## src/rtl/vga_write_arbiter.sv

```systemverilog
// vga_write_arbiter
//   Owns the frame buffer write port and shares it between a host pixel
//   stream (valid/ready) and a rectangle-fill engine. In tear-free mode,
//   writes are only issued while blank is high. Row addresses are built by
//   repeated addition of fb_width, so no multiplier is needed.
//
// Ports
//   clk, srst               clock, asynchronous active-high reset
//   fb_width                row stride used by the fill engine
//   tear_free, blank        write gating (allow = !tear_free || blank)
//   host_valid/ready/pos/pixel  host pixel stream
//   fill_start/x/y/w/h/color    fill command
//   fill_busy, fill_done    fill engine status (done is a 1-cycle pulse)
//   wr_en, write_pos, pixel registered frame buffer write port
module vga_write_arbiter #(
    parameter int BUF_WIDTH  = 640,
    parameter int BUF_HEIGHT = 480,
    parameter int BUF_PIXELS = BUF_WIDTH * BUF_HEIGHT
) (
    input  logic        clk,
    input  logic        srst,
    input  logic [9:0]  fb_width,
    input  logic        tear_free,
    input  logic        blank,
    input  logic        host_valid,
    output logic        host_ready,
    input  logic [20:0] host_pos,
    input  logic [2:0]  host_pixel,
    input  logic        fill_start,
    input  logic [9:0]  fill_x,
    input  logic [9:0]  fill_y,
    input  logic [10:0] fill_w,
    input  logic [10:0] fill_h,
    input  logic [2:0]  fill_color,
    output logic        fill_busy,
    output logic        fill_done,
    output logic        wr_en,
    output logic [20:0] write_pos,
    output logic [2:0]  pixel
);

    localparam logic [20:0] LIMIT = 21'(BUF_PIXELS);

    typedef enum logic [1:0] {ST_IDLE, ST_SETUP, ST_FILL, ST_DONE} state_t;
    typedef enum logic {LG_HOST, LG_FILL} grant_t;

    state_t      state_q;
    grant_t      last_grant_q;
    logic [9:0]  x_q;
    logic [10:0] w_q;
    logic [10:0] h_q;
    logic [2:0]  color_q;
    logic [20:0] row_base_q;
    logic [9:0]  cnt_q;
    logic [10:0] col_q;
    logic [10:0] row_q;
    logic        fill_busy_q;
    logic        fill_done_q;
    logic        wr_en_q;
    logic [20:0] write_pos_q;
    logic [2:0]  pixel_q;

    logic        allow;
    logic        host_req;
    logic        fill_req;
    logic        grant_host;
    logic        grant_fill;
    logic [20:0] fill_addr;
    logic [20:0] grant_addr;
    logic [2:0]  grant_pixel;
    logic [20:0] stride;

    assign stride = {11'd0, fb_width};

    always_comb begin
        allow      = !tear_free || blank;
        // host_ready must read 0 while reset is held, hence the srst term
        host_req   = host_valid && allow && !srst;
        fill_req   = (state_q == ST_FILL) && allow;
        // on a tie the requester that did not win last time is served
        grant_host = host_req && (!fill_req || (last_grant_q == LG_FILL));
        grant_fill = fill_req && !grant_host;
        fill_addr  = row_base_q + {11'd0, x_q} + {10'd0, col_q};
        grant_addr = grant_host ? host_pos : fill_addr;
        grant_pixel = grant_host ? host_pixel : color_q;
    end

    assign host_ready = grant_host;

    always_ff @(posedge clk or posedge srst) begin
        if (srst) begin
            state_q      <= ST_IDLE;
            last_grant_q <= LG_FILL;
            x_q          <= '0;
            w_q          <= '0;
            h_q          <= '0;
            color_q      <= '0;
            row_base_q   <= '0;
            cnt_q        <= '0;
            col_q        <= '0;
            row_q        <= '0;
            fill_busy_q  <= 1'b0;
            fill_done_q  <= 1'b0;
            wr_en_q      <= 1'b0;
            write_pos_q  <= '0;
            pixel_q      <= '0;
        end else begin
            fill_done_q <= 1'b0;
            wr_en_q     <= 1'b0;

            if (grant_host) last_grant_q <= LG_HOST;
            if (grant_fill) last_grant_q <= LG_FILL;

            // out-of-range grants still count (ack / advance) but never write
            if ((grant_host || grant_fill) && (grant_addr < LIMIT)) begin
                wr_en_q     <= 1'b1;
                write_pos_q <= grant_addr;
                pixel_q     <= grant_pixel;
            end

            case (state_q)
                ST_IDLE: begin
                    if (fill_start) begin
                        x_q         <= fill_x;
                        w_q         <= fill_w;
                        h_q         <= fill_h;
                        color_q     <= fill_color;
                        fill_busy_q <= 1'b1;
                        if ((fill_w == 11'd0) || (fill_h == 11'd0)) begin
                            state_q <= ST_DONE;
                        end else begin
                            row_base_q <= '0;
                            cnt_q      <= fill_y;
                            state_q    <= ST_SETUP;
                        end
                    end
                end
                ST_SETUP: begin
                    // row_base = fill_y * fb_width, one addition per cycle
                    if (cnt_q == 10'd0) begin
                        col_q   <= '0;
                        row_q   <= '0;
                        state_q <= ST_FILL;
                    end else begin
                        row_base_q <= row_base_q + stride;
                        cnt_q      <= cnt_q - 10'd1;
                    end
                end
                ST_FILL: begin
                    if (grant_fill) begin
                        if (col_q == w_q - 11'd1) begin
                            col_q      <= '0;
                            row_q      <= row_q + 11'd1;
                            row_base_q <= row_base_q + stride;
                            if (row_q == h_q - 11'd1) state_q <= ST_DONE;
                        end else begin
                            col_q <= col_q + 11'd1;
                        end
                    end
                end
                ST_DONE: begin
                    fill_done_q <= 1'b1;
                    fill_busy_q <= 1'b0;
                    state_q     <= ST_IDLE;
                end
                default: state_q <= ST_IDLE;
            endcase
        end
    end

    assign fill_busy = fill_busy_q;
    assign fill_done = fill_done_q;
    assign wr_en     = wr_en_q;
    assign write_pos = write_pos_q;
    assign pixel     = pixel_q;

endmodule

```

## config.mk

```make
export PLATFORM = asap7
export DESIGN_NAME = vga_write_arbiter
export DESIGN_NICKNAME = d
export VERILOG_FILES = /design/src/rtl/vga_write_arbiter.sv
export SDC_FILE = /design/constraint.sdc
export NUM_CORES = 1
export LEC_CHECK = 0
export BUFFER_PORTS_ARGS = -buffer_cell BUFx2_ASAP7_75t_R
export CAP_MARGIN = 20
export CELL_PAD_IN_SITES_DETAIL_PLACEMENT = 0
export CELL_PAD_IN_SITES_GLOBAL_PLACEMENT = 2
export CORE_AREA = 1 1 19.7 16.2
export CORNER = WC
export DETAILED_ROUTE_END_ITERATION = 16
export DIE_AREA = 0 0 20.7 17.2
export HOLD_SLACK_MARGIN = 10.0
export PLACE_DENSITY = 0.86
export SLEW_MARGIN = 20
export SYNTH_ARGS = -nofsm -noshare
export SYNTH_HDL_FRONTEND = slang
export SYNTH_SLANG_ARGS = --single-unit
```

## constraint.sdc

```tcl
# times in ps, capacitances in fF
create_clock -name clk -period 2440 [get_ports clk]
set_input_delay 366 -clock clk [delete_from_list [all_inputs] [get_ports clk]]
set_output_delay 366 -clock clk [all_outputs]
set_load 3 [all_outputs]
```

## asap7_excerpts/config.mk

```make
# Excerpt of asap7/config.mk
# A value set with ?= is a default, which the design's own settings replace.
export DONT_USE_CELLS          = *x1p*_ASAP7* *xp*_ASAP7*
export DONT_USE_CELLS          += SDF* ICG*
export MIN_ROUTING_LAYER       ?= M2
export MIN_CLK_ROUTING_LAYER   ?= M4
export MAX_ROUTING_LAYER       ?= M7
```

## asap7_excerpts/tech.lef

```lef
# Excerpt of asap7/lef/asap7_tech_1x_201209.lef
LAYER M2
  TYPE ROUTING ;
  DIRECTION HORIZONTAL ;
  WIDTH 0.018 ;
  PITCH 0.045 0.036 ;
END M2
LAYER M3
  TYPE ROUTING ;
  DIRECTION VERTICAL ;
  PITCH 0.036 ;
  WIDTH 0.018 ;
END M3
LAYER M4
  TYPE ROUTING ;
  DIRECTION HORIZONTAL ;
  PITCH 0.048 ;
  WIDTH 0.024 ;
END M4
LAYER M5
  TYPE ROUTING ;
  DIRECTION VERTICAL ;
  PITCH 0.048 ;
  WIDTH 0.024 ;
END M5
LAYER M6
  TYPE ROUTING ;
  DIRECTION HORIZONTAL ;
  PITCH 0.064 ;
  WIDTH 0.032 ;
END M6
LAYER M7
  TYPE ROUTING ;
  DIRECTION VERTICAL ;
  PITCH 0.064 ;
  WIDTH 0.032 ;
  TYPE ROUTING ;
  DIRECTION VERTICAL ;
END M7
# Excerpt of asap7/lef/asap7sc7p5t_28_R_1x_220121a.lef
SITE asap7sc7p5t
  CLASS CORE ;
  SIZE 0.054 BY 0.270 ;
END asap7sc7p5t
```

## asap7_excerpts/setRC.tcl

```tcl
# Excerpt of asap7/setRC.tcl
# kohm/um and fF/um, for estimates until the routed wires are extracted.
set_layer_rc -layer M2 -resistance 4.62311E-02 -capacitance 1.84542E-01
set_layer_rc -layer M3 -resistance 3.63251E-02 -capacitance 1.53955E-01
set_layer_rc -layer M4 -resistance 2.03083E-02 -capacitance 1.89434E-01
set_layer_rc -layer M5 -resistance 1.93005E-02 -capacitance 1.71593E-01
set_layer_rc -layer M6 -resistance 1.18619E-02 -capacitance 1.76146E-01
set_layer_rc -layer M7 -resistance 1.25311E-02 -capacitance 1.47030E-01
set_wire_rc -signal -resistance 3.23151E-02 -capacitance 1.73323E-01
set_wire_rc -clock -resistance 5.13971E-02 -capacitance 1.44549E-01
```

## asap7_excerpts/cells.lib

```liberty
/* Parts of the Liberty data used for synthesis and timing (excerpt, values as in the source). It
   holds, for a selection of cell families, the type with the most instances after synthesis of run
   1. Some cells of the worst setup path after layout of run 1 are included. Some of that path's
   arcs have their delay table, with only the index points near the path's slews and loads. Where
   several tables fit an arc's edges, the slowest sets its delay; tables that set no delay on this
   path are left out. Units and nominal conditions, the same in each file, are given once.
   Everything else is left out. */
/* asap7/lib/NLDM/asap7sc7p5t_AO_RVT_SS_nldm_211120.lib.gz */
library (asap7sc7p5t_AO_RVT_SS_nldm_211120) {
  delay_model : table_lookup;
  capacitive_load_unit (1,ff);
  leakage_power_unit : "1pW";
  time_unit : "1ps";
  voltage_unit : "1V";
  nom_temperature : 100;
  nom_voltage : 0.63;
  operating_conditions (PVT_0P63V_100C) {
    process : 1;
    temperature : 100;
    voltage : 0.63;
  }
  cell (AO21x1_ASAP7_75t_R) {
    area : 0.08748;
    leakage_power () {
      value : 1595.57;
    }
    pin (Y) {
      direction : output;
      function : "(A1 * A2) + (B)";
    }
    pin (A1) {
      direction : input;
      capacitance : 0.514506;
      rise_capacitance : 0.514506;
      fall_capacitance : 0.50706;
    }
    pin (A2) {
      direction : input;
      capacitance : 0.528252;
      rise_capacitance : 0.528014;
      fall_capacitance : 0.528252;
    }
    pin (B) {
      direction : input;
      capacitance : 0.529141;
      rise_capacitance : 0.525341;
      fall_capacitance : 0.529141;
    }
  }
}
/* asap7/lib/NLDM/asap7sc7p5t_INVBUF_RVT_SS_nldm_220122.lib.gz */
library (asap7sc7p5t_INVBUF_RVT_SS_nldm_211120) {
  lu_table_template (delay_template_7x7_x1) {
    variable_1 : input_net_transition;
    variable_2 : total_output_net_capacitance;
  }
  cell (BUFx2_ASAP7_75t_R) {
    area : 0.0729;
    pin (Y) {
      direction : output;
      function : "A";
      timing () {
        related_pin : "A";
        timing_sense : positive_unate;
        timing_type : combinational;
        cell_fall (delay_template_7x7_x1) {
          index_1 ("40, 80, 160, 320");
          index_2 ("2.88, 5.76");
          values ( \
            "44.6455, 52.5143", \
            "56.051, 64.2226", \
            "71.0918, 79.6918", \
            "90.3932, 99.7744" \
          );
        }
      }
    }
    pin (A) {
      direction : input;
      capacitance : 0.5065;
      rise_capacitance : 0.5065;
      fall_capacitance : 0.506375;
    }
  }
  cell (INVx1_ASAP7_75t_R) {
    area : 0.04374;
    leakage_power () {
      value : 707.158;
    }
    pin (Y) {
      direction : output;
      function : "!A";
      timing () {
        related_pin : "A";
        timing_sense : negative_unate;
        timing_type : combinational;
        cell_fall (delay_template_7x7_x1) {
          index_1 ("160, 320");
          index_2 ("5.76, 11.52");
          values ( \
            "84.6722, 119.795", \
            "116.631, 166.354" \
          );
        }
      }
    }
    pin (A) {
      direction : input;
      capacitance : 0.578766;
      rise_capacitance : 0.578766;
      fall_capacitance : 0.578112;
    }
  }
  cell (INVx4_ASAP7_75t_R) {
    area : 0.08748;
    pin (Y) {
      direction : output;
      function : "!A";
      timing () {
        related_pin : "A";
        timing_sense : negative_unate;
        timing_type : combinational;
        cell_fall (delay_template_7x7_x1) {
          index_1 ("20, 40, 80");
          index_2 ("46.08, 92.16");
          values ( \
            "66.0984, 121.776", \
            "73.6816, 129.7", \
            "89.1489, 144.35" \
          );
        }
      }
    }
    pin (A) {
      direction : input;
      capacitance : 2.17094;
      rise_capacitance : 2.17094;
      fall_capacitance : 2.16903;
    }
  }
}
/* asap7/lib/NLDM/asap7sc7p5t_OA_RVT_SS_nldm_211120.lib.gz */
library (asap7sc7p5t_OA_RVT_SS_nldm_211120) {
  lu_table_template (delay_template_7x7_x1) {
    variable_1 : input_net_transition;
    variable_2 : total_output_net_capacitance;
  }
  cell (OA211x2_ASAP7_75t_R) {
    area : 0.11664;
    pin (Y) {
      direction : output;
      function : "(A1 * B * C) + (A2 * B * C)";
      timing () {
        related_pin : "C";
        timing_sense : positive_unate;
        timing_type : combinational;
        when : "(A1 * !A2 * B)";
        cell_fall (delay_template_7x7_x1) {
          index_1 ("80, 160");
          index_2 ("1.44, 2.88, 5.76");
          values ( \
            "82.5516, 89.0199, 99.1649", \
            "109.077, 115.957, 126.55" \
          );
        }
      }
    }
    pin (A1) {
      direction : input;
      capacitance : 0.452518;
      rise_capacitance : 0.450054;
      fall_capacitance : 0.452518;
    }
    pin (A2) {
      direction : input;
      capacitance : 0.481403;
      rise_capacitance : 0.481403;
      fall_capacitance : 0.480953;
    }
    pin (B) {
      direction : input;
      capacitance : 0.364942;
      rise_capacitance : 0.364942;
      fall_capacitance : 0.359935;
    }
    pin (C) {
      direction : input;
      capacitance : 0.375156;
      rise_capacitance : 0.375156;
      fall_capacitance : 0.368269;
    }
  }
  cell (OA21x2_ASAP7_75t_R) {
    area : 0.10206;
    leakage_power () {
      value : 2495.68;
    }
    pin (Y) {
      direction : output;
      function : "(A1 * B) + (A2 * B)";
    }
    pin (A1) {
      direction : input;
      capacitance : 0.513005;
      rise_capacitance : 0.508331;
      fall_capacitance : 0.513005;
    }
    pin (A2) {
      direction : input;
      capacitance : 0.542924;
      rise_capacitance : 0.542924;
      fall_capacitance : 0.542145;
    }
    pin (B) {
      direction : input;
      capacitance : 0.531608;
      rise_capacitance : 0.531608;
      fall_capacitance : 0.525547;
    }
  }
}
/* asap7/lib/NLDM/asap7sc7p5t_SEQ_RVT_SS_nldm_220123.lib */
library (asap7sc7p5t_SEQ_RVT_SS_nldm_220123) {
  cell (DFFASRHQNx1_ASAP7_75t_R) {
    area : 0.37908;
    leakage_power () {
      value : 4004.39;
    }
    pin (QN) {
      direction : output;
      function : "IQN";
    }
    pin (CLK) {
      direction : input;
      capacitance : 0.433982;
      rise_capacitance : 0.433982;
      fall_capacitance : 0.433396;
    }
    pin (D) {
      direction : input;
      capacitance : 0.527811;
      rise_capacitance : 0.527811;
      fall_capacitance : 0.521693;
    }
    pin (RESETN) {
      direction : input;
      capacitance : 0.704025;
      rise_capacitance : 0.704025;
      fall_capacitance : 0.701066;
    }
    pin (SETN) {
      direction : input;
      capacitance : 1.02641;
      rise_capacitance : 1.02641;
      fall_capacitance : 1.0259;
    }
    ff (IQN,IQNN) {
      clear : "!SETN";
      clocked_on : "CLK";
      next_state : "!D";
      preset : "!RESETN";
    }
  }
}
/* asap7/lib/NLDM/asap7sc7p5t_SIMPLE_RVT_SS_nldm_211120.lib.gz */
library (asap7sc7p5t_SIMPLE_RVT_SS_nldm_211120) {
  cell (NAND2x1_ASAP7_75t_R) {
    area : 0.08748;
    leakage_power () {
      value : 1019.9;
    }
    pin (Y) {
      direction : output;
      function : "(!A) + (!B)";
    }
    pin (A) {
      direction : input;
      capacitance : 0.924899;
      rise_capacitance : 0.924899;
      fall_capacitance : 0.89242;
    }
    pin (B) {
      direction : input;
      capacitance : 0.924444;
      rise_capacitance : 0.924352;
      fall_capacitance : 0.924444;
    }
  }
}
```

Use of the excerpt's cells after synthesis of run 1

Cells by type:

| library cell     | count | area (um^2) |
|---|---|---|
| DFFASRHQNx1      | 118   | 44.731 |
| INVx1            | 96    | 4.199 |
| NAND2x1          | 61    | 5.336 |
| OA21x2           | 55    | 5.613 |
| AO21x1           | 46    | 4.024 |
| BUFx2            | 39    | 2.843 |
| OA211x2          | 32    | 3.732 |
| other types (32) | 397   | 47.808 |
| all cells        | 844   | 118.288 |

Cell delays on the worst setup path of the routed design of run 1

Loads are pin plus wire capacitance. Wire resistance can move a delay away from a plain table lookup.

Path type: input port to output port
Input arrival: 366.0 ps

Arcs:

| library cell | arc  | edges      | wire delay to the input (ps) | input slew (ps) | fanout | load (fF) | arc delay (ps) |
|---|---|---|---|---|---|---|---|
| BUFx2        | A->Y | rise->rise | 0.0                          | 0.1             | 2      | 2.86      | 27.7 |
| INVx4        | A->Y | rise->fall | 0.1                          | 26.7            | 53     | 46.81     | 59.7 |
| OA211x2      | C->Y | fall->fall | 10.1                         | 139.8           | 2      | 2.41      | 106.9 |
| OAI21x1      | B->Y | fall->rise | 0.2                          | 32.3            | 12     | 10.57     | 47.9 |
| INVx1        | A->Y | rise->fall | 5.3                          | 170.9           | 12     | 10.07     | 113.4 |
| BUFx2        | A->Y | fall->fall | 1.0                          | 142.4           | 1      | 3.26      | 68.8 |

Arrival time: 807.5 ps
Required time: 2074.0 ps
Setup slack: 1266.5 ps

==> metrics.txt, run 1 <==
status=completed; Yosys reg bits=118; WL final=between 2000 and 2500 um; Root Buffer=BUFx4; H-tree depth=4; Setup Skew=10.2 ps; Final HPWL DP=about 1900 um; pre-CTS setup slack=approximately 1200 ps; final setup vio count=0; Port Buffers=112; worst relative slew slack=0.298; Clock Sinks=118; Antenna Diode Count=0; Achievable Freq=0.852 GHz; Worst Slack Setup Final=~1300 ps; vias in the first global route=roughly 7600; row count=56; post-synthesis cell area=118 um^2; CP Max Fanout=53; Slew @ Worst Pin=around 220 ps; WL/cell=2.07 um; postcts setup bufs=0; Die Y=17.2 um; post-synthesis area per instance=between 0.1 and 0.15 um^2; Worst Setup Start Kind=input port; pin count of the biggest net entering global routing=54; critical path arrival=807 ps; RSZ-0062 raised after global routing=false; maximum VDD drop=1.03 mV; # IOs=113; Cell Chain, Critical Path=BUFx2 -> INVx4 -> OA211x2 -> OAI21x1 -> INVx1 -> BUFx2; Req. time, crit path=2074 ps; fraction of layout cells with a size suffix above 1=0.358; Period Utilization, post-route=0.481; library cells used by synthesis=39; PostCTS Resize Cnt=0; CP delay by family, top=buffers and inverters; first-pass GRT wire length=~3900 um; post-synthesis sequential area ratio=0.378; P per Cell Area=approximately 2600 nW/um^2; final hold violation count=0; Critical-path top delay cell=INVx1; leakage=1.35 uW; GRT Overall Usage=0.0844; vias=8336; Die ar.=around 360 um^2; Detail Route Antenna Nets=0; final core occ=0.488; DR vias/cell=7.04; Worst Path Class, Setup=in -> out; clk buf depth=2; Critical Path End Type=output pin; GRT overflow=0; ys async rst share=1.00; DR iter-0 viols=185; Clock Latency Late Sink=125 ps; Crit path top cell by count=BUFx2; P&R area growth vs syn=16.1%; Slew Limit Fails=0; Synthesis Warnings=1; Post-CTS Hold Buffers=0; setup TNS=0 ps; starting density of the core=0.420; core box area=about 280 um^2; Num CTS Buffers=17; fin nets=1158; CP peak stage delay=113 ps; CTS tree=done; HP Class=reg -> reg; Synth Instances=844; Worst-path clk slew=22 ps; minimum clock period=1173 ps; DIE WIDTH=20.7 um; Worst Path Buf+Inv=4; Pre-antenna DRT Iters=3; DRC=0; Maximum Capacitance Violations=0; RD Place Congestion=0.557; Main synth FF type=DFFASRHQNx1
-- cell usage after synthesis, types with 3 or more instances --
| cell | number | area share |
|---|---|---|
| AO21x1 | 46 | 0.034 |
| XOR2x2 | 28 | 0.038 |
| AOI21x1 | 39 | 0.038 |
| MAJx2 | 18 | 0.020 |
| OR2x2 | 13 | 0.0096 |
| OA211x2 | 32 | 0.032 |
| AND2x2 | 38 | 0.028 |
| OR3x1 | 30 | 0.022 |
| OR5x1 | 4 | 0.0039 |
| NAND2x1 | 61 | 0.045 |
| OR4x1 | 10 | 0.0086 |
| BUFx2 | 39 | 0.024 |
| AO32x1 | 6 | 0.0059 |
| AND3x1 | 42 | 0.031 |
| XNOR2x2 | 37 | 0.050 |
| OAI21x1 | 24 | 0.024 |
| OA21x2 | 55 | 0.047 |
| FAx1 | 14 | 0.024 |
| NOR2x1 | 35 | 0.026 |
| OA31x2 | 3 | 0.0055 |
| XNOR2x1 | 5 | 0.0074 |
| DFFASRHQNx1 | 118 | 0.38 |
| AO221x1 | 3 | 0.0037 |
| AND4x1 | 13 | 0.011 |
| AND5x1 | 6 | 0.0059 |
| INVx1 | 96 | 0.035 |
| NOR3x1 | 3 | 0.0041 |
| OAI22x1 | 9 | 0.011 |
-- stage by stage --
step	instance area [um^2]	instances	hold slack (ps)	total power, uW
2_1_floorplan	123	961	79.1	284
3_3_place_gp	132	1152	81.9	307
3_5_place_dp	132	1152	82.6	308
4_1_cts	137	1184	82.6	357
5_1_grt	137	1184	84.3	371
6_report	137	1184	81.5	355
-- sequential cells by signal (all words and copies together), names as in the netlist --
| signal | cells |
|---|---|
| cnt_q | 10 |
| col_q | 11 |
| color_q | 3 |
| fill_busy | 1 |
| fill_done | 1 |
| h_q | 11 |
| last_grant_q | 1 |
| pixel | 3 |
| row_base_q | 21 |
| row_q | 11 |
| state_q | 2 |
| w_q | 11 |
| wr_en | 1 |
| write_pos | 21 |
| x_q | 10 |
-- power breakdown --
part | total [uW] | internal [uW] | switching [uW]
sequential | 91.9 | 70.0 | 21.6
combinational | 214 | 118 | 95.1
clock | 49.0 | 29.0 | 19.9
total | 355 | 217 | 137
-- cells in the final DEF (no fill, tap or decap), drive strengths merged, types with 13 or more instances in the layout --
cell / synthesis / layout
AND3: 42 / 42
AO21: 46 / 46
AND2: 38 / 38
OR3: 30 / 30
DFFASRHQN: 118 / 118
XNOR2: 42 / 42
OA21: 55 / 55
INV: 96 / 106
MAJ: 18 / 18
FA: 14 / 14
TIEHI: 1 / 118
NOR2: 35 / 35
BUF: 41 / 142
AND4: 14 / 14
NAND2: 61 / 61
OAI21: 24 / 24
OR2: 13 / 13
AOI21: 39 / 39
XOR2: 28 / 28
OA211: 32 / 32
-- cell families (layout without fill, tap and decap cells) --
logic type / Yosys count / in the layout / share of synthesized area
other cells: 1 / 118 / 0.000370
flops: 118 / 118 / 0.378
compound gates: 228 / 228 / 0.218
xor+xnor: 70 / 70 / 0.0955
simple gates: 258 / 258 / 0.202
buf+inv: 137 / 248 / 0.0620
fa+ha+maj: 32 / 32 / 0.0441
-- worst paths after layout --
check | start | to | slack, ps | cells after the start
worst max-delay path | srst | host_ready | 1267 | 6
worst min-delay path | row_base_q[8] | row_base_q[8] | 81 | 1
worst max register to register | col_q[2] | write_pos[19] | 1360 | 15
worst min register to register | row_base_q[8] | row_base_q[8] | 81 | 1
max in group asynchronous | srst | x_q[8] | 1937 | 3
min in group asynchronous | srst | cnt_q[1] | 289 | 2
-- layer usage --
| metal | routed length [um] | vias up | GRT usage |
|---|---|---|---|
| M7 | 0 | - | 0 |
| M6 | 0 | 0 | 0 |
| M5 | 43 | 0 | 0.0160 |
| M4 | 213 | 51 | 0.0264 |
| M3 | 1140 | 392 | 0.157 |
| M2 | 1050 | 4727 | 0.216 |
| M1 | - | 3166 | - |
-- area by class of cell --
class	count	area (um^2)
Clock inverter	10	0.846
Clock buffer	22	4.17
Tie cell	118	5.16
Fill cell	1548	144
Inverter	96	4.24
Multi-Input combinational cell	588	66.2
Tap cell	112	3.27
Sequential cell	118	44.7
Timing Repair Buffer	120	8.76
-- worst register-to-register path, stage by stage, from the launching register on --
cell and delay, ps:
DFFASRHQNx1 120, INVx1 45, FAx1 161, FAx1 89, INVx1 32, MAJx2 48
MAJx2 51, OAI21x1 40, AO32x1 71, AND2x2 44, XOR2x2 42, AO21x1 31
BUFx2 64, OAI21x1 40, BUFx2 105, AND2x2 65
(Power assumes the default switching activity.)
==> inputs of run 2 (changes only) <==
Settings changed: CORE_AREA 1 1 19.7 16.2 to 1 1 21.4 17.6, DIE_AREA 0 0 20.7 17.2 to 0 0 22.4 18.6, PLACE_DENSITY 0.86 to 0.77.
Clock period 2440 ps to 1030 ps, I/O delays scaled along.
==> run 2 against run 1 <==
First-iteration DRC count grew 11%; register-to-register slack got worse by 1300 ps; sequential share of layout area down 0.37 points; flip-flop and latch count unchanged; clock power is 140% higher; final area up 1.2%; critical endpoint is now write_pos[12]; worst hold slack worse by 21 ps; clock skew decreased by 0.70 ps.
==> metrics.txt, run 2 (synthesized netlist as in run 1, its figures left out) <==
status=completed; Cell Chain, Critical Path=INVx1 -> FAx1 -> FAx1 -> INVx1 -> MAJx2 -> MAJx2 -> OAI21x1 -> AO32x1 -> XNOR2x2 -> AOI221x1 -> OA211x2 -> OAI21x1 -> BUFx2 -> AO21x1; maximum VDD drop=2.37 mV (+130%); Worst-path clk slew=23 ps (about the same); DIE WIDTH=22.4 um (+8.2%); Slew @ Worst Pin=223 ps (-1.34 ps); Critical Path End Type=register; vias=8362 (+0.31%); Worst Setup Start Kind=register; R2R depth=14 (-1); Clock Sinks=118 (unchanged); leakage=1.39 uW (+2.5%); Root Buffer=BUFx4; Detail Route Antenna Nets=0 (unchanged); Final HPWL DP=2040 um (+8.6%); vias in the first global route=7665 (+0.47%); final hold violation count=0 (unchanged); Post-CTS Hold Buffers=0 (unchanged); Worst Path Class, Setup=reg -> reg; Port Buffers=112 (unchanged); DP Area=133 um^2 (+0.66%); Critical-path top delay cell=FAx1; most frequent cells in the layout=120 x BUFx2, 118 x DFFASRHQNx1, 118 x TIEHIx1; fin nets=1165 (+0.60%); clk buf depth=2 (unchanged); Pre-antenna DRT Iters=3 (unchanged); HP Class=in -> reg; WL/cell=2.18 um (+5.5%); P per Cell Area=6110 nW/um^2 (+140%); core box area=335 um^2 (+19%); Worst Path Buf+Inv=3 (-1); RSZ-0062 raised after global routing=false; DR vias/cell=6.96 (-1.1%); PostCTS Resize Cnt=0 (unchanged); CTS tree=done; Num CTS Buffers=17 (unchanged); Clock Latency Late Sink=126 ps (+2 ps); Die Y=18.6 um (+8.1%); critical path arrival=1051 ps (+243 ps); setup TNS=0 ps (unchanged); Die ar.=417 um^2 (+17%); worst relative slew slack=0.302 (+0.00417); Achievable Freq=1.04 GHz; CP delay by family, top=adder cells; pre-CTS setup slack=77.2 ps (-1169 ps); starting density of the core=0.353 (-0.0671); postcts setup bufs=0 (unchanged); GRT Overall Usage=0.0775 (-0.00691); # IOs=113 (unchanged); Maximum Capacitance Violations=0 (unchanged); H-tree depth=4 (unchanged); fraction of layout cells with a size suffix above 1=0.362 (+0.00416); Design Area, Final=139 um^2 (+1.2%); CP Max Fanout=9 (-83%); final setup vio count=0 (unchanged); RD Place Congestion=0.541 (-2.9%); final core occ=0.414 (-0.0732); total chip power=849 uW (+140%); Slew Limit Fails=0 (unchanged); CP peak stage delay=142 ps (+28 ps); DRC=0 (unchanged); Setup Skew=9.51 ps (-0.695 ps); minimum clock period=959 ps; P&R area growth vs syn=17.5%; Antenna Diode Count=0 (unchanged); most common cell after layout, fill and taps aside=BUFx2; row count=61 (+8.9%); pin count of the biggest net entering global routing=69 (+28%); WHS Path Cells=3 (+2); Period Utilization, post-route=0.931; Worst Slack Setup Final=71.4 ps (-1195 ps); first-pass GRT wire length=4120 um (+6.1%); Req. time, crit path=1122 ps (-952 ps); WL final=2620 um (+7.0%); GRT overflow=0 (unchanged); Crit path depth=14 (+8); DR iter-0 viols=205 (+11%)
==> run 2: cell types whose count changed in the layout (fill, tap and decap cells not counted), moves of 2 or more <==
cell     change
BUFx8        +2
BUFx5        +2
INVx5        +2
BUFx16f      +2
==> run 2: area by class of cell <==
| type | instances | area [um^2] |
|---|---|---|
| Clock inverter | 10 | 0.846 |
| Fill cell | 1790 | 196 |
| Multi-Input combinational cell | 588 | 66.2 |
| Timing Repair Buffer | 127 | 9.97 |
| Tap cell | 122 | 3.56 |
| Sequential cell | 118 | 44.7 |
| Tie cell | 118 | 5.16 |
| Inverter | 96 | 4.26 |
| Clock buffer | 22 | 4.24 |
==> run 2: layer usage <==
layer	track usage	wire (um)	vias up
M1	-	-	3177
M2	0.192	1140	4778
M3	0.148	1220	339
M4	0.0237	188	68
M5	0.0172	66	0
M6	0	0	0
M7	0	0	-
==> run 2: path summary, 6_finish.rpt <==
check,to,startpoint,slack [ps]
setup / recovery,write_pos[12],col_q[2],71
hold / removal,cnt_q[1],fill_y[1],60
setup reg to reg,write_pos[12],col_q[2],71
hold reg to reg,row_base_q[8],row_base_q[8],81
max in group asynchronous,write_pos[2],srst,733
min in group asynchronous,cnt_q[8],srst,69
==> run 2: report_power, final <==
| group | total, uW | internal (uW) | switching, uW |
|---|---|---|---|
| Sequential | 217 | 166 | 51.3 |
| Combinational | 514 | 283 | 230 |
| Clock | 117 | 69.9 | 47.2 |
| Total | 849 | 519 | 329 |
==> run 2: stage by stage <==
stage / hold slack (ps) / cells
final: 60.2 / 1201
after global routing: 52.2 / 1201
after CTS: 55.2 / 1199
after detailed placement: 82.3 / 1167
after global placement: 81.1 / 1165
after floorplan: 79.1 / 961
==> run 2: worst min-delay path: cells and delay by family <==
family          cells  cell delay, ps
compound gates      2              28
buf+inv             1              24
==> inputs of run 3 (changes only) <==
Settings changed: CORE_AREA 1 1 21.4 17.6 to 1 1 20.4 16.7, DIE_AREA 0 0 22.4 18.6 to 0 0 21.4 17.7, PLACE_DENSITY 0.77 to 0.81.
Clock period 1030 ps to 1060 ps, I/O delays scaled along.
==> run 3 against run 2 <==
Die area shrank 9.1%; clock skew up 2.5 ps; routed wire length decreased by 3.3%; first-iteration DRC count shrank 6.8%; critical endpoint is now write_pos[20].
==> metrics.txt, run 3 (synthesized netlist as in run 1, its figures left out) <==
status=completed; fin nets=1164 (-0.086%); # IOs=113 (unchanged); worst reg2reg endpoint=write_pos[20]; Design Area, Final=139 um^2 (-0.23%); PostCTS Resize Cnt=0 (unchanged); RD Place Congestion=0.562 (+3.9%); P per Cell Area=5940 nW/um^2 (-2.7%); most common cell after layout, fill and taps aside=BUFx2; WHS=52.1 ps (-8.10 ps); DR iter-0 viols=191 (-6.8%); Critical Path End Type=register; Global Route M2 Usage=0.205 (+0.0129); Req. time, crit path=1151 ps (+29 ps); DIE WIDTH=21.4 um (-4.5%); starting density of the core=0.398 (+0.0448); pre-CTS setup slack=81.8 ps (+4.65 ps); Final HPWL DP=1970 um (-3.6%); Num CTS Buffers=17 (unchanged); CP peak stage delay=142 ps (about the same); gr busiest metal=M2; Worst Path Class, Setup=reg -> reg; GRT Overall Usage=0.0819 (+0.00443); pin count of the biggest net entering global routing=71 (+2.9%); vias in the first global route=7502 (-2.1%); Setup Skew=12.0 ps (+2.47 ps); Worst-path clk slew=21 ps (about the same); postcts setup bufs=0 (unchanged); R2R setup slack=77 ps (+5 ps); Root Buffer=BUFx4; first-pass GRT wire length=4000 um (-2.9%); R2R depth=14 (unchanged); RR Startpoint=col_q[2]; Post-CTS Hold Buffers=0 (unchanged); WL final=2530 um (-3.3%); GRT overflow=0 (unchanged); HP Class=in -> async; WL/cell=2.13 um (-2.4%); GR Util M3=0.153 (+0.00492); Cell Chain, Critical Path=INVx1 -> FAx1 -> FAx1 -> INVx1 -> MAJx2 -> MAJx2 -> OAI21x1 -> AO32x1 -> XNOR2x2 -> AOI221x1 -> OA211x2 -> OAI21x1 -> BUFx2 -> AND2x2; Die Y=17.7 um (-4.8%); Achievable Freq=1.02 GHz (-2.5%); row count=57 (-6.6%); vias=8312 (-0.60%); core box area=298 um^2 (-11%); Detail Route Antenna Nets=0 (unchanged); critical path arrival=1075 ps (+24 ps); DP Area=133 um^2 (-0.26%); M4 usage=0.0259 (+0.00229); Port Buffers=112 (unchanged); Pre-antenna DRT Iters=4 (+1); maximum VDD drop=2.50 mV (+5.3%); worst relative slew slack=0.319 (+0.0165); Clock Latency Late Sink=128 ps (+2 ps); DR vias/cell=6.98 (+0.32%); crit path from=col_q[2]; Maximum Capacitance Violations=0 (unchanged); Antenna Diode Count=0 (unchanged); clk buf depth=2 (unchanged); Die ar.=379 um^2 (-9.1%); Worst Slack Setup Final=76.6 ps (+5.17 ps); Slew @ Worst Pin=218 ps (-5.28 ps); most frequent cells in the layout=122 x BUFx2, 118 x DFFASRHQNx1, 118 x TIEHIx1; Critical-path top delay cell=FAx1; leakage=1.38 uW (about the same); P&R area growth vs syn=17.2%; total chip power=824 uW (-2.9%); fraction of layout cells with a size suffix above 1=0.361 (-0.00178); Worst Setup Start Kind=register; CTS tree=done; Clock Sinks=118 (unchanged); Slew Limit Fails=0 (unchanged); setup TNS=0 ps (unchanged); DRC=0 (unchanged); CP Max Fanout=23 (+14); final setup vio count=0 (unchanged); minimum clock period=983 ps (+24.8 ps); Period Utilization, post-route=0.928 (-0.00291); Filler cells=1612 (-9.9%); H-tree depth=4 (unchanged); final hold violation count=0 (unchanged); RSZ-0062 raised after global routing=false
run 3: how the worst max path moves through the flow:
stage	slack (ps)	endpoint	depth (start not counted)
final	77	write_pos[20]	14
after global routing	30	write_pos[11]	13
after CTS	76	write_pos[20]	14
after detailed placement	82	write_pos[20]	14
after global placement	95	write_pos[19]	14
after floorplan	117	write_pos[1]	10
run 3: power by group:
| part | switching [uW] | internal (uW) |
|---|---|---|
| clock network | 43.0 | 73.0 |
| logic | 221 | 274 |
| registers | 50.0 | 161 |
| total | 314 | 508 |
run 3: worst max-delay path, delay by kind of cell, from the launching register on:
family	cells	cell delay, ps
and+or+nand+nor	1	50
xor gates and xnor gates	1	51
DFF	1	110
AOI/OAI and AO/OA	5	269
adders and majority gates	4	316
buffers and inverters	3	147
run 3: metal layers:
layer / part of all wire / vias up / routed length, um
M1: - / 3172 / -
M6: 0 / 0 / 0
M3: 0.47 / 352 / 1190
M2: 0.44 / 4722 / 1100
M7: 0 / - / 0
M5: 0.024 / 0 / 61
M4: 0.072 / 66 / 182
run 3: stage by stage:
step | utilization | instances
floorplan | - | 961
global placement | 0.446 | 1156
detailed placement | 0.447 | 1158
CTS | 0.464 | 1188
global route | 0.466 | 1190
finish | 0.466 | 1190
run 3: cell type report:
cell class | count | area, um^2 | area share
clock buffer | 25 | 4.71 | 0.0340
tap | 114 | 3.32 | 0.0240
multi-input combinational | 588 | 66.2 | 0.477
sequential | 118 | 44.7 | 0.323
clock inverter | 5 | 0.408 | 0.00294
tie | 118 | 5.16 | 0.0372
inverter | 96 | 4.26 | 0.0307
timing repair buffer | 126 | 9.86 | 0.0711
